**config.mk**
```make
export PLATFORM = ihp-sg13g2
export DESIGN_NAME = commit_trace_monitor
export DESIGN_NICKNAME = d
export VERILOG_FILES = /design/src/rtl/commit_trace_monitor.sv
export SDC_FILE = /design/constraint.sdc
export NUM_CORES = 2
export LEC_CHECK = 0
export BUFFER_PORTS_ARGS = -buffer_cell sg13g2_buf_1
export CAP_MARGIN = 15
export CORE_AREA = 20 20 615 618
export CTS_CLUSTER_SIZE = 6
export DETAILED_ROUTE_END_ITERATION = 12
export DIE_AREA = 0 0 635 638
export GPL_ROUTABILITY_DRIVEN = 0
export GPL_TIMING_DRIVEN = 1
export PLACE_DENSITY = 0.78
export SLEW_MARGIN = 20
export SYNTH_ARGS = -nofsm -noshare
export SYNTH_HDL_FRONTEND = slang
export SYNTH_SLANG_ARGS = --single-unit
```
**constraint.sdc**
```tcl
create_clock -name clk_i -period 1.8 [get_ports clk_i]
set_clock_uncertainty 0.1 [all_clocks]
set_input_delay 0.27 -clock clk_i [delete_from_list [all_inputs] [get_ports clk_i]]
set_output_delay 0.27 -clock clk_i [all_outputs]
set_load 0.05 [all_outputs]
```
**src/rtl/commit_trace_monitor.sv**
```systemverilog
// commit_trace_monitor: captures retired instructions into a commit FIFO, keeps a shadow register file, stops after halt
module commit_trace_monitor #(
    parameter int          XLEN       = 32,
    parameter int          DEPTH      = 8,
    parameter logic [31:0] HALT_INSTR = 32'h0010_0073
) (
    input  logic            clk_i,
    input  logic            rst_i,
    input  logic [XLEN-1:0] pc_i,
    input  logic [XLEN-1:0] instr_i,
    input  logic [4:0]      reg_addr_i,
    input  logic [XLEN-1:0] reg_data_i,
    input  logic            stall_i,
    output logic            trace_valid_o,
    input  logic            trace_ready_i,
    output logic [XLEN-1:0] trace_pc_o,
    output logic [XLEN-1:0] trace_instr_o,
    output logic [4:0]      trace_rd_addr_o,
    output logic [XLEN-1:0] trace_rd_data_o,
    output logic [31:0]     trace_seq_o,
    input  logic [4:0]      dbg_addr_i,
    output logic [XLEN-1:0] dbg_data_o,
    output logic [31:0]     retired_o,
    output logic [15:0]     dropped_o,
    output logic            overflow_o,
    output logic            halted_o
);
    localparam int AW = $clog2(DEPTH);

    typedef enum logic [1:0] {RUN, DRAIN, DONE} state_t;

    state_t          state, state_nxt;
    logic [AW:0]     wr_ptr, rd_ptr;
    logic [AW-1:0]   wr_idx, rd_idx;
    logic            empty, full, commit, push, pop, drop, rf_we, is_halt;
    logic [XLEN-1:0] pc_mem    [DEPTH];
    logic [XLEN-1:0] instr_mem [DEPTH];
    logic [4:0]      rd_mem    [DEPTH];
    logic [XLEN-1:0] data_mem  [DEPTH];
    logic [31:0]     seq_mem   [DEPTH];
    logic [XLEN-1:0] rf        [32];

    assign wr_idx  = wr_ptr[AW-1:0];
    assign rd_idx  = rd_ptr[AW-1:0];
    assign empty   = wr_ptr == rd_ptr;
    assign full    = (wr_ptr[AW] != rd_ptr[AW]) && (wr_idx == rd_idx);
    assign commit  = !stall_i && (instr_i != '0) && (state == RUN);
    assign is_halt = instr_i == XLEN'(HALT_INSTR);
    assign pop     = !empty && trace_ready_i;
    // A full FIFO still accepts a record when the head leaves in the same cycle
    assign push    = commit && (!full || pop);
    assign drop    = commit && !push;
    assign rf_we   = commit && (reg_addr_i != 5'd0);

    always_ff @(posedge clk_i) begin
        if (rst_i) state <= RUN;
        else       state <= state_nxt;
    end

    always_comb begin
        state_nxt = state;
        case (state)
            RUN:     state_nxt = (commit && is_halt) ? DRAIN : RUN;
            DRAIN:   state_nxt = empty ? DONE : DRAIN;
            default: state_nxt = DONE;
        endcase
    end

    always_comb begin
        halted_o        = state == DONE;
        trace_valid_o   = !empty;
        trace_pc_o      = empty ? '0 : pc_mem[rd_idx];
        trace_instr_o   = empty ? '0 : instr_mem[rd_idx];
        trace_rd_addr_o = empty ? '0 : rd_mem[rd_idx];
        trace_rd_data_o = empty ? '0 : data_mem[rd_idx];
        trace_seq_o     = empty ? '0 : seq_mem[rd_idx];
    end

    always_ff @(posedge clk_i) begin
        if (rst_i) begin
            wr_ptr     <= '0;
            rd_ptr     <= '0;
            retired_o  <= '0;
            dropped_o  <= '0;
            overflow_o <= 1'b0;
        end else begin
            if (push) wr_ptr <= wr_ptr + 1'b1;
            if (pop) rd_ptr <= rd_ptr + 1'b1;
            if (commit) retired_o <= retired_o + 32'd1;
            if (drop && dropped_o != 16'hFFFF) dropped_o <= dropped_o + 16'd1;
            if (drop) overflow_o <= 1'b1;
        end
    end

    // Storage needs no reset: the outputs are masked while the FIFO is empty
    always_ff @(posedge clk_i) begin
        if (push) begin
            pc_mem[wr_idx]    <= pc_i;
            instr_mem[wr_idx] <= instr_i;
            rd_mem[wr_idx]    <= reg_addr_i;
            data_mem[wr_idx]  <= reg_data_i;
            seq_mem[wr_idx]   <= retired_o;
        end
    end

    always_ff @(posedge clk_i) begin
        if (rst_i) begin
            for (int i = 0; i < 32; i++) rf[i] <= '0;
            dbg_data_o <= '0;
        end else begin
            if (rf_we) rf[reg_addr_i] <= reg_data_i;
            dbg_data_o <= (dbg_addr_i == 5'd0) ? '0 :
                          (rf_we && reg_addr_i == dbg_addr_i) ? reg_data_i : rf[dbg_addr_i];
        end
    end
endmodule

```
**ihp-sg13g2_excerpts/config.mk**
```make
# From ihp-sg13g2/config.mk (excerpt)
# A value set with ?= is a default, which the design's own settings replace.
export DONT_USE_CELLS += \
sg13g2_lgcp_1 \
sg13g2_sighold \
sg13g2_slgcp_1 \
sg13g2_dfrbp_2
export IO_PLACER_V ?= Metal2
export IO_PLACER_H ?= Metal3
export MIN_ROUTING_LAYER    ?= Metal2
export MAX_ROUTING_LAYER    ?= Metal5
```
**ihp-sg13g2_excerpts/tech.lef**
```lef
# From ihp-sg13g2/lef/sg13g2_tech.lef (excerpt)
LAYER Metal2
  TYPE ROUTING ;
  DIRECTION VERTICAL ;
  PITCH 0.48 ;
  WIDTH 0.20 ;
END Metal2
LAYER Metal3
  TYPE ROUTING ;
  DIRECTION HORIZONTAL ;
  PITCH 0.42 ;
  WIDTH 0.20 ;
END Metal3
LAYER Metal4
  TYPE ROUTING ;
  DIRECTION VERTICAL ;
  PITCH 0.48 ;
  WIDTH 0.20 ;
END Metal4
LAYER Metal5
  TYPE ROUTING ;
  DIRECTION HORIZONTAL ;
  PITCH 0.42 ;
  WIDTH 0.20 ;
END Metal5
# From ihp-sg13g2/lef/sg13g2_stdcell.lef (excerpt)
SITE CoreSite
  CLASS CORE ;
  SIZE 0.48 BY 3.78 ;
END CoreSite
```
**ihp-sg13g2_excerpts/setRC.tcl**
```tcl
# From ihp-sg13g2/setRC.tcl (excerpt)
# Resistance in kohm and capacitance in pF, per um of wire. Final timing uses extracted values instead.
set_layer_rc -layer Metal2 -resistance 2.53519E-03 -capacitance 1.69121E-04
set_layer_rc -layer Metal3 -resistance 1.54329E-03 -capacitance 1.82832E-04
set_layer_rc -layer Metal4 -resistance 6.31424E-04 -capacitance 1.66454E-04
set_layer_rc -layer Metal5 -resistance 6.84051E-04 -capacitance 8.57431E-05
set_wire_rc -signal -resistance 2.07259E-03 -capacitance 1.73072E-04
set_wire_rc -clock -resistance 2.48603E-03 -capacitance 1.44812E-04
```
**ihp-sg13g2_excerpts/cells.lib**
```liberty
/* Excerpt of the cell library that the flow read, with its values unchanged. It holds, for a
   selection of cell families, the type with the most total area after synthesis. Some cells of the
   worst setup path after synthesis are included. Some of that path's arcs have their delay table,
   in full. Where several tables fit an arc's edges, the slowest sets its delay; tables that set no
   delay on this path are left out. Further tables are examples, with their first few index points
   only. Other cells, attributes and tables are omitted. */
/* ihp-sg13g2/lib/sg13g2_stdcell_typ_1p20V_25C.lib */
library (sg13g2_stdcell_typ_1p20V_25C) {
  delay_model : table_lookup;
  capacitive_load_unit (1,pf);
  leakage_power_unit : "1pW";
  time_unit : "1ns";
  voltage_unit : "1V";
  nom_temperature : 25;
  nom_voltage : 1.2;
  operating_conditions (sg13g2_stdcell_typ_1p20V_25C) {
    process : 1;
    temperature : 25;
    voltage : 1.2;
  }
  lu_table_template (TIMING_DELAY_7x7ds1) {
    variable_1 : input_net_transition;
    variable_2 : total_output_net_capacitance;
  }
  power_lut_template (passive_POWER_7x1ds1) {
    variable_1 : input_transition_time;
  }
  cell (sg13g2_buf_16) {
    area : 45.36;
    cell_leakage_power : 1385.39;
    pin (X) {
      direction : "output";
      function : "A";
      max_capacitance : 4.8;
    }
    pin (A) {
      direction : "input";
      capacitance : 0.0170499;
    }
  }
  cell (sg13g2_buf_8) {
    area : 23.5872;
    pin (X) {
      direction : "output";
      function : "A";
      max_capacitance : 2.4;
      timing () {
        related_pin : "A";
        timing_sense : positive_unate;
        timing_type : combinational;
        cell_rise (TIMING_DELAY_7x7ds1) {
          index_1 ("0.0186, 0.0966, 0.174, 0.3294, 0.6408, 1.263, 2.5074");
          index_2 ("0.001, 0.1872, 0.312, 0.5184, 0.864, 1.44, 2.4");
          values ( \
            "0.0558704, 0.128711, 0.172578, 0.244419, 0.365035, 0.565099, 0.898737", \
            "0.0936785, 0.167695, 0.211413, 0.283443, 0.403843, 0.604508, 0.938082", \
            "0.118276, 0.194256, 0.23788, 0.309986, 0.430223, 0.630608, 0.964049", \
            "0.153844, 0.234287, 0.277558, 0.348997, 0.468887, 0.668695, 1.00243", \
            "0.202884, 0.292883, 0.335451, 0.406911, 0.526009, 0.725633, 1.05896", \
            "0.269509, 0.377137, 0.419155, 0.489546, 0.608051, 0.806617, 1.13888", \
            "0.359444, 0.487487, 0.536873, 0.606497, 0.725066, 0.923544, 1.25452" \
          );
        }
      }
    }
    pin (A) {
      direction : "input";
      capacitance : 0.00856578;
    }
  }
  cell (sg13g2_dfrbpq_1) {
    area : 48.9888;
    cell_leakage_power : 510.516;
    pin (Q) {
      direction : "output";
      function : "IQ";
      max_capacitance : 0.3;
    }
    pin (CLK) {
      direction : "input";
      capacitance : 0.00276968;
      internal_power () {
        rise_power (passive_POWER_7x1ds1) {
          index_1 ("0.0186, 0.0966, 0.174");
          values ( \
            "0.0110468, 0.0106605, 0.0106869" \
          );
        }
      }
    }
    pin (D) {
      direction : "input";
      capacitance : 0.00141962;
    }
    pin (RESET_B) {
      direction : "input";
      capacitance : 0.00508666;
    }
    ff (IQ,IQN) {
      clear : "RESET_B'";
      clocked_on : "CLK";
      next_state : "D";
    }
  }
  cell (sg13g2_mux2_1) {
    area : 18.144;
    cell_leakage_power : 246.339;
    pin (X) {
      direction : "output";
      function : "(!S*A0)+(S*A1)";
      max_capacitance : 0.3;
      timing () {
        related_pin : "S";
        timing_sense : negative_unate;
        timing_type : combinational;
        when : "(A0 * !A1)";
        cell_fall (TIMING_DELAY_7x7ds1) {
          index_1 ("0.0186, 0.0966, 0.174, 0.3294, 0.6408, 1.263, 2.5074");
          index_2 ("0.001, 0.0234, 0.039, 0.0648, 0.108, 0.18, 0.3");
          values ( \
            "0.138607, 0.204684, 0.240811, 0.299048, 0.395457, 0.555442, 0.821987", \
            "0.171992, 0.237997, 0.274246, 0.332492, 0.428918, 0.58914, 0.855724", \
            "0.193266, 0.259153, 0.295551, 0.353757, 0.450214, 0.610351, 0.876965", \
            "0.223782, 0.289763, 0.326061, 0.384371, 0.480781, 0.640974, 0.90745", \
            "0.268417, 0.334422, 0.370815, 0.429111, 0.525507, 0.685743, 0.952196", \
            "0.330238, 0.396961, 0.433315, 0.491585, 0.588106, 0.748273, 1.01484", \
            "0.412935, 0.481315, 0.517845, 0.576458, 0.672935, 0.833431, 1.0999" \
          );
        }
      }
    }
    pin (A0) {
      direction : "input";
      capacitance : 0.00278055;
    }
    pin (A1) {
      direction : "input";
      capacitance : 0.00288461;
    }
    pin (S) {
      direction : "input";
      capacitance : 0.00505031;
    }
  }
  cell (sg13g2_nand2b_1) {
    area : 9.072;
    cell_leakage_power : 128.618;
    pin (Y) {
      direction : "output";
      function : "!(!A_N*B)";
      max_capacitance : 0.3;
    }
    pin (A_N) {
      direction : "input";
      capacitance : 0.00224218;
    }
    pin (B) {
      direction : "input";
      capacitance : 0.00302537;
    }
  }
  cell (sg13g2_nand4_1) {
    area : 10.8864;
    pin (Y) {
      direction : "output";
      function : "!(A*B*C*D)";
      max_capacitance : 0.3;
      timing () {
        related_pin : "D";
        timing_sense : negative_unate;
        timing_type : combinational;
        cell_rise (TIMING_DELAY_7x7ds1) {
          index_1 ("0.0186, 0.0966, 0.174, 0.3294, 0.6408, 1.263, 2.5074");
          index_2 ("0.001, 0.0234, 0.039, 0.0648, 0.108, 0.18, 0.3");
          values ( \
            "0.0341768, 0.100116, 0.144279, 0.215922, 0.335954, 0.535494, 0.867365", \
            "0.0675785, 0.143957, 0.188561, 0.260605, 0.380482, 0.580152, 0.911983", \
            "0.0875561, 0.180406, 0.228904, 0.302921, 0.423152, 0.622513, 0.954425", \
            "0.114669, 0.238489, 0.297781, 0.382214, 0.509177, 0.710683, 1.04267", \
            "0.150398, 0.323961, 0.403129, 0.511877, 0.66282, 0.881918, 1.22168", \
            "0.191884, 0.435827, 0.548341, 0.695211, 0.89544, 1.16492, 1.54821", \
            "0.234669, 0.573732, 0.735272, 0.947858, 1.22359, 1.58963, 2.07837" \
          );
        }
      }
    }
    pin (A) {
      direction : "input";
      capacitance : 0.00287103;
    }
    pin (B) {
      direction : "input";
      capacitance : 0.00301034;
    }
    pin (C) {
      direction : "input";
      capacitance : 0.00302907;
    }
    pin (D) {
      direction : "input";
      capacitance : 0.00299934;
    }
  }
  cell (sg13g2_o21ai_1) {
    area : 9.072;
    cell_leakage_power : 126.64;
    pin (Y) {
      direction : "output";
      function : "!((A1+A2)*B1)";
      max_capacitance : 0.3;
    }
    pin (A1) {
      direction : "input";
      capacitance : 0.00337155;
    }
    pin (A2) {
      direction : "input";
      capacitance : 0.0033406;
    }
    pin (B1) {
      direction : "input";
      capacitance : 0.00320963;
    }
  }
}
```
# Use of the excerpt's cells after synthesis
# synth_cell_usage
cell_type	n	area_um2
dfrbpq_1	2150	105325.9
mux2_1	1363	24730.3
nand2b_1	914	8291.8
o21ai_1	855	7756.6
buf_16	87	3946.3
buf_8	42	990.7
nand4_1	37	402.8
types not in the excerpt (28)	3273	42444.5
all cells	8721	193888.9

# Cell delays on the worst setup path before layout
# OpenSTA, ideal clock, no wires.
# synth_path_start
path_type	input-to-reg
port_arrival_ns	0.2700
# synth_path_arcs
cell_type	pins	edge_in_out	in_slew_ns	fanout	load_cap_pF	cell_delay_ns
buf_8	A to X	fall to fall	0.0000	9	0.0250	0.0626
nor4_1	B to Y	fall to rise	0.0243	1	0.0031	0.1381
nand4_1	D to Y	rise to fall	0.1162	1	0.0036	0.1340
buf_4	A to X	fall to fall	0.0874	3	0.0115	0.1028
or4_1	A to X	fall to fall	0.0263	1	0.0084	0.2177
buf_8	A to X	fall to fall	0.0594	8	0.0222	0.0900
and3_2	B to X	fall to fall	0.0252	1	0.0084	0.0924
buf_8	A to X	fall to fall	0.0315	2	0.0196	0.0758
buf_16	A to X	fall to fall	0.0234	10	0.0304	0.0706
nand4_1	D to Y	fall to rise	0.0218	1	0.0087	0.0584
buf_8	A to X	rise to rise	0.0607	3	0.0434	0.0930
buf_16	A to X	rise to rise	0.0366	7	0.1214	0.0886
buf_16	A to X	rise to rise	0.0444	10	0.0510	0.0784
mux2_1	S to X	rise to fall	0.0277	1	0.0014	0.1438
# synth_path_end
arrival_time_ns	1.7162
required_ns	1.5777
path_slack_ns	-0.1385

==> impl_metrics.ini <==
[synth]
synth_largest_area_cell = dfrbpq_1
synth.avg_cell_area_um2 = 22.2
yosysTopAreaCellShare_pct = 54.3
seq_area_frac_synth_pct = 54.3
syn_inst = 8721
yosys_warnings = 1
synth.area.top_cells = dfrbpq_1, mux2_1, mux4_1
synth_area_um2 = 194000
synth_cell_types = 35
yosys_register_bits = 2150

[floorplan]
taps = 0
fp-row-count = 157
ios = 326
initial_core_util_pct = 54.9
die_x_um = 635
die_h_um = 638
die_area_um2 = 405000
core_area_um2 = 353000

[layout]
layout_commonest_cell = tiehi
drive_above_1_share_pct = 16.0
multi_input_area_um2 = 77000
mostFrequentLayoutCells = tiehi, dfrbpq_1, mux2_1
fin_util_pct = 72.5
seq_area_um2 = 105000
diodes = 0
finalNonFillerCells = 12600
design_area_um2 = 256000
nNetsFinal = 12700
syn2layout_area_growth_pct = 32.0
nFillCells = 12700

[flow_run]
max_cap_violations = 0

[setup_path]
worstSetupStartpoint = instr_i[24]
worstPathMaxFanout = 7
start_kind = input pin
worstSetupPathType = in2reg
r2r-start = state[1]
crit_end = rf[1][18]
worstPathRequired_ps = 2040
crit_arrival_ps = 2390
r2r_cells = 7
rr_endpoint = rf[3][13]
worstSetupEndpointType = register
worst-r2r-setup-slack_ps = -50

[power_and_ir_drop]
clkPwrFrac_pct = 38.0
vdd_ir_drop_max_v = 0.0160
comb_power_share_pct = 12.1
p_leak_nw = 8720
power_density_nw_per_um2 = 560
p_sw_share_pct = 18.4
intPower_mw = 117
switchingPower_mw = 26.4
seqPwrFrac_pct = 50.0

[timing]
min_period_ps = 2140
max_freq_mhz = 466
slew_headroom_pct = 78.1
grt_setup_unrepaired = true
finalSetupViolCount = 2144
finalMaxSlewViolations = 0
worst_pin_slew_ps = 548
timing.final.crit_share_pct = 119
drv_fanout = 1
setup_tns_ps = -308730
hold_viol = 0
timing.final.ws_setup_ps = -345

[cts]
max-clock-path-buffers = 4
numCtsBuffers = 440
cts_max_level = 6
root_buffer = buf_16
clock_latency_ps = 480
clkSlewWorstSetupHoldPaths_ps = 20
cts_tree = built
clock-sinks = 2150

[detailed_routing]
vias = 80300
wl_metal2_mm = 243
vias_per_cell = 6.37
route.metal4.wl_mm = 29.0
metal3_length_mm = 185
drc = 0
wl_per_cell_um = 36.4
antenna_left = 0
drt_wl_total_mm = 458
drt_iter0_markers = 6196
dr.pass1.iters = 5

[placed_design]
portBuffers = 325
place_hpwl_mm = 310
placedInstanceArea_um2 = 224000
placed_cells_incl_taps = 11900
dp_slack_ps = -958

[min_path]
whs_path_depth = 3
hold_path.class = in2reg

[global_routing]
grt_max_degree = 17
grt_pass1_vias = 79400
antenna_found_initial = 5
grt_overflow = 0
grt_pass1_wl_mm = 636
grt_usage_pct = 13.2

[outcome]
status = finished with violations
violations = fanout limit, setup timing
how the worst min path moves through the flow:
stage	start	endpoint	slack (ps)
6_report	reg_data_i[6]	rf[11][6]	120
4_1_cts	instr_i[22]	instr_mem[7][22]	3
3_3_place_gp	seq_mem[7][10]	seq_mem[7][10]	180
5_1_grt	reg_data_i[6]	rf[11][6]	9
3_5_place_dp	seq_mem[7][0]	seq_mem[7][0]	190
2_1_floorplan	seq_mem[7][0]	seq_mem[7][0]	160
through the flow:
step           hold slack (ps)  power [mW]
6_report                   115         143
5_1_grt                   9.01         146
4_1_cts                   2.95         141
3_5_place_dp               188        86.3
3_3_place_gp               181        85.9
2_1_floorplan              162        80.7
kinds of logic (layout without fill, tap and decap cells):
logic type / Yosys count / in the layout / synth area share [%]
AND/OR/NAND/NOR: 2494 / 2494 / 10.9
multiplexers: 1835 / 1835 / 22.0
buffers and inverters: 1042 / 2777 / 6.88
flip-flops: 2150 / 2150 / 54.3
XOR/XNOR: 46 / 46 / 0.344
AO/OA/AOI/OAI: 1153 / 1153 / 5.53
other: 1 / 2150 / 0.00374
synthesized netlist by cell type, drive strengths merged:
| master | count |
|---|---|
| a21o | 3 |
| a21oi | 223 |
| a221oi | 31 |
| a22oi | 41 |
| and2 | 20 |
| and3 | 6 |
| and4 | 6 |
| buf | 1017 |
| dfrbpq | 2150 |
| inv | 25 |
| mux2 | 1363 |
| mux4 | 472 |
| nand2 | 977 |
| nand2b | 914 |
| nand3 | 47 |
| nand3b | 11 |
| nand4 | 37 |
| nor2 | 72 |
| nor2b | 270 |
| nor3 | 55 |
| nor4 | 29 |
| o21ai | 855 |
| or2 | 13 |
| or3 | 24 |
| or4 | 13 |
| tiehi | 1 |
| xnor2 | 20 |
| xor2 | 26 |
state kept, by name, summed over array words and instances, names as in the netlist, 2 cells and up, named ones only:
| name | cells |
|---|---|
| data_mem | 256 |
| dbg_data_o | 32 |
| dropped_o | 16 |
| instr_mem | 256 |
| pc_mem | 256 |
| rd_mem | 40 |
| rd_ptr | 4 |
| retired_o | 32 |
| rf | 992 |
| seq_mem | 256 |
| state | 2 |
| wr_ptr | 4 |
layout make-up:
type,instances,area share [%]
clock buffers,465,8.24
clock inverters,1,0.00425
inverters,25,0.0553
multi-input cells,5528,30.1
flip-flops and latches,2150,41.2
tie cells,2150,6.10
repair buffers,2286,14.3
per-layer routing:
layer   share of wire (%)  up-vias  track usage (%)
Metal1                  -    38200                -
Metal2                 53    38300             33.4
Metal3                 40     3602             20.2
Metal4                6.3      102            0.629
Metal5               0.15        -                0
critical path, cell delays in order:
cell      delay (ps)
buf_1             90
nor4_2           190
buf_2            120
nand4_1          210
buf_4            150
nor4_2           360
buf_8            190
buf_8             80
buf_8             70
nor4_2            80
nand2b_1         110
buf_2            110
buf_8            100
buf_1             90
mux2_1           150
repair_timing:
action | CTS | global route
gates resized for setup | 393 | 577
pin swaps | 69 | 370
endpoints found under the hold margin | 482 | 8
setup endpoints to repair | 1526 | 2122
hold buffers | 75 | 1
setup buffers | 44 | 163
power groups by stage:
stage	sequential (mW)	combinational, mW	clock, mW
floorplan	71.3	9.40	0
global placement	71.7	14.2	0
detailed placement	71.9	14.4	0
CTS	71.5	16.0	54.0
global route	71.8	18.1	56.1
finish	71.6	17.3	54.4
Note: power is estimated with default switching activity, not from simulation.
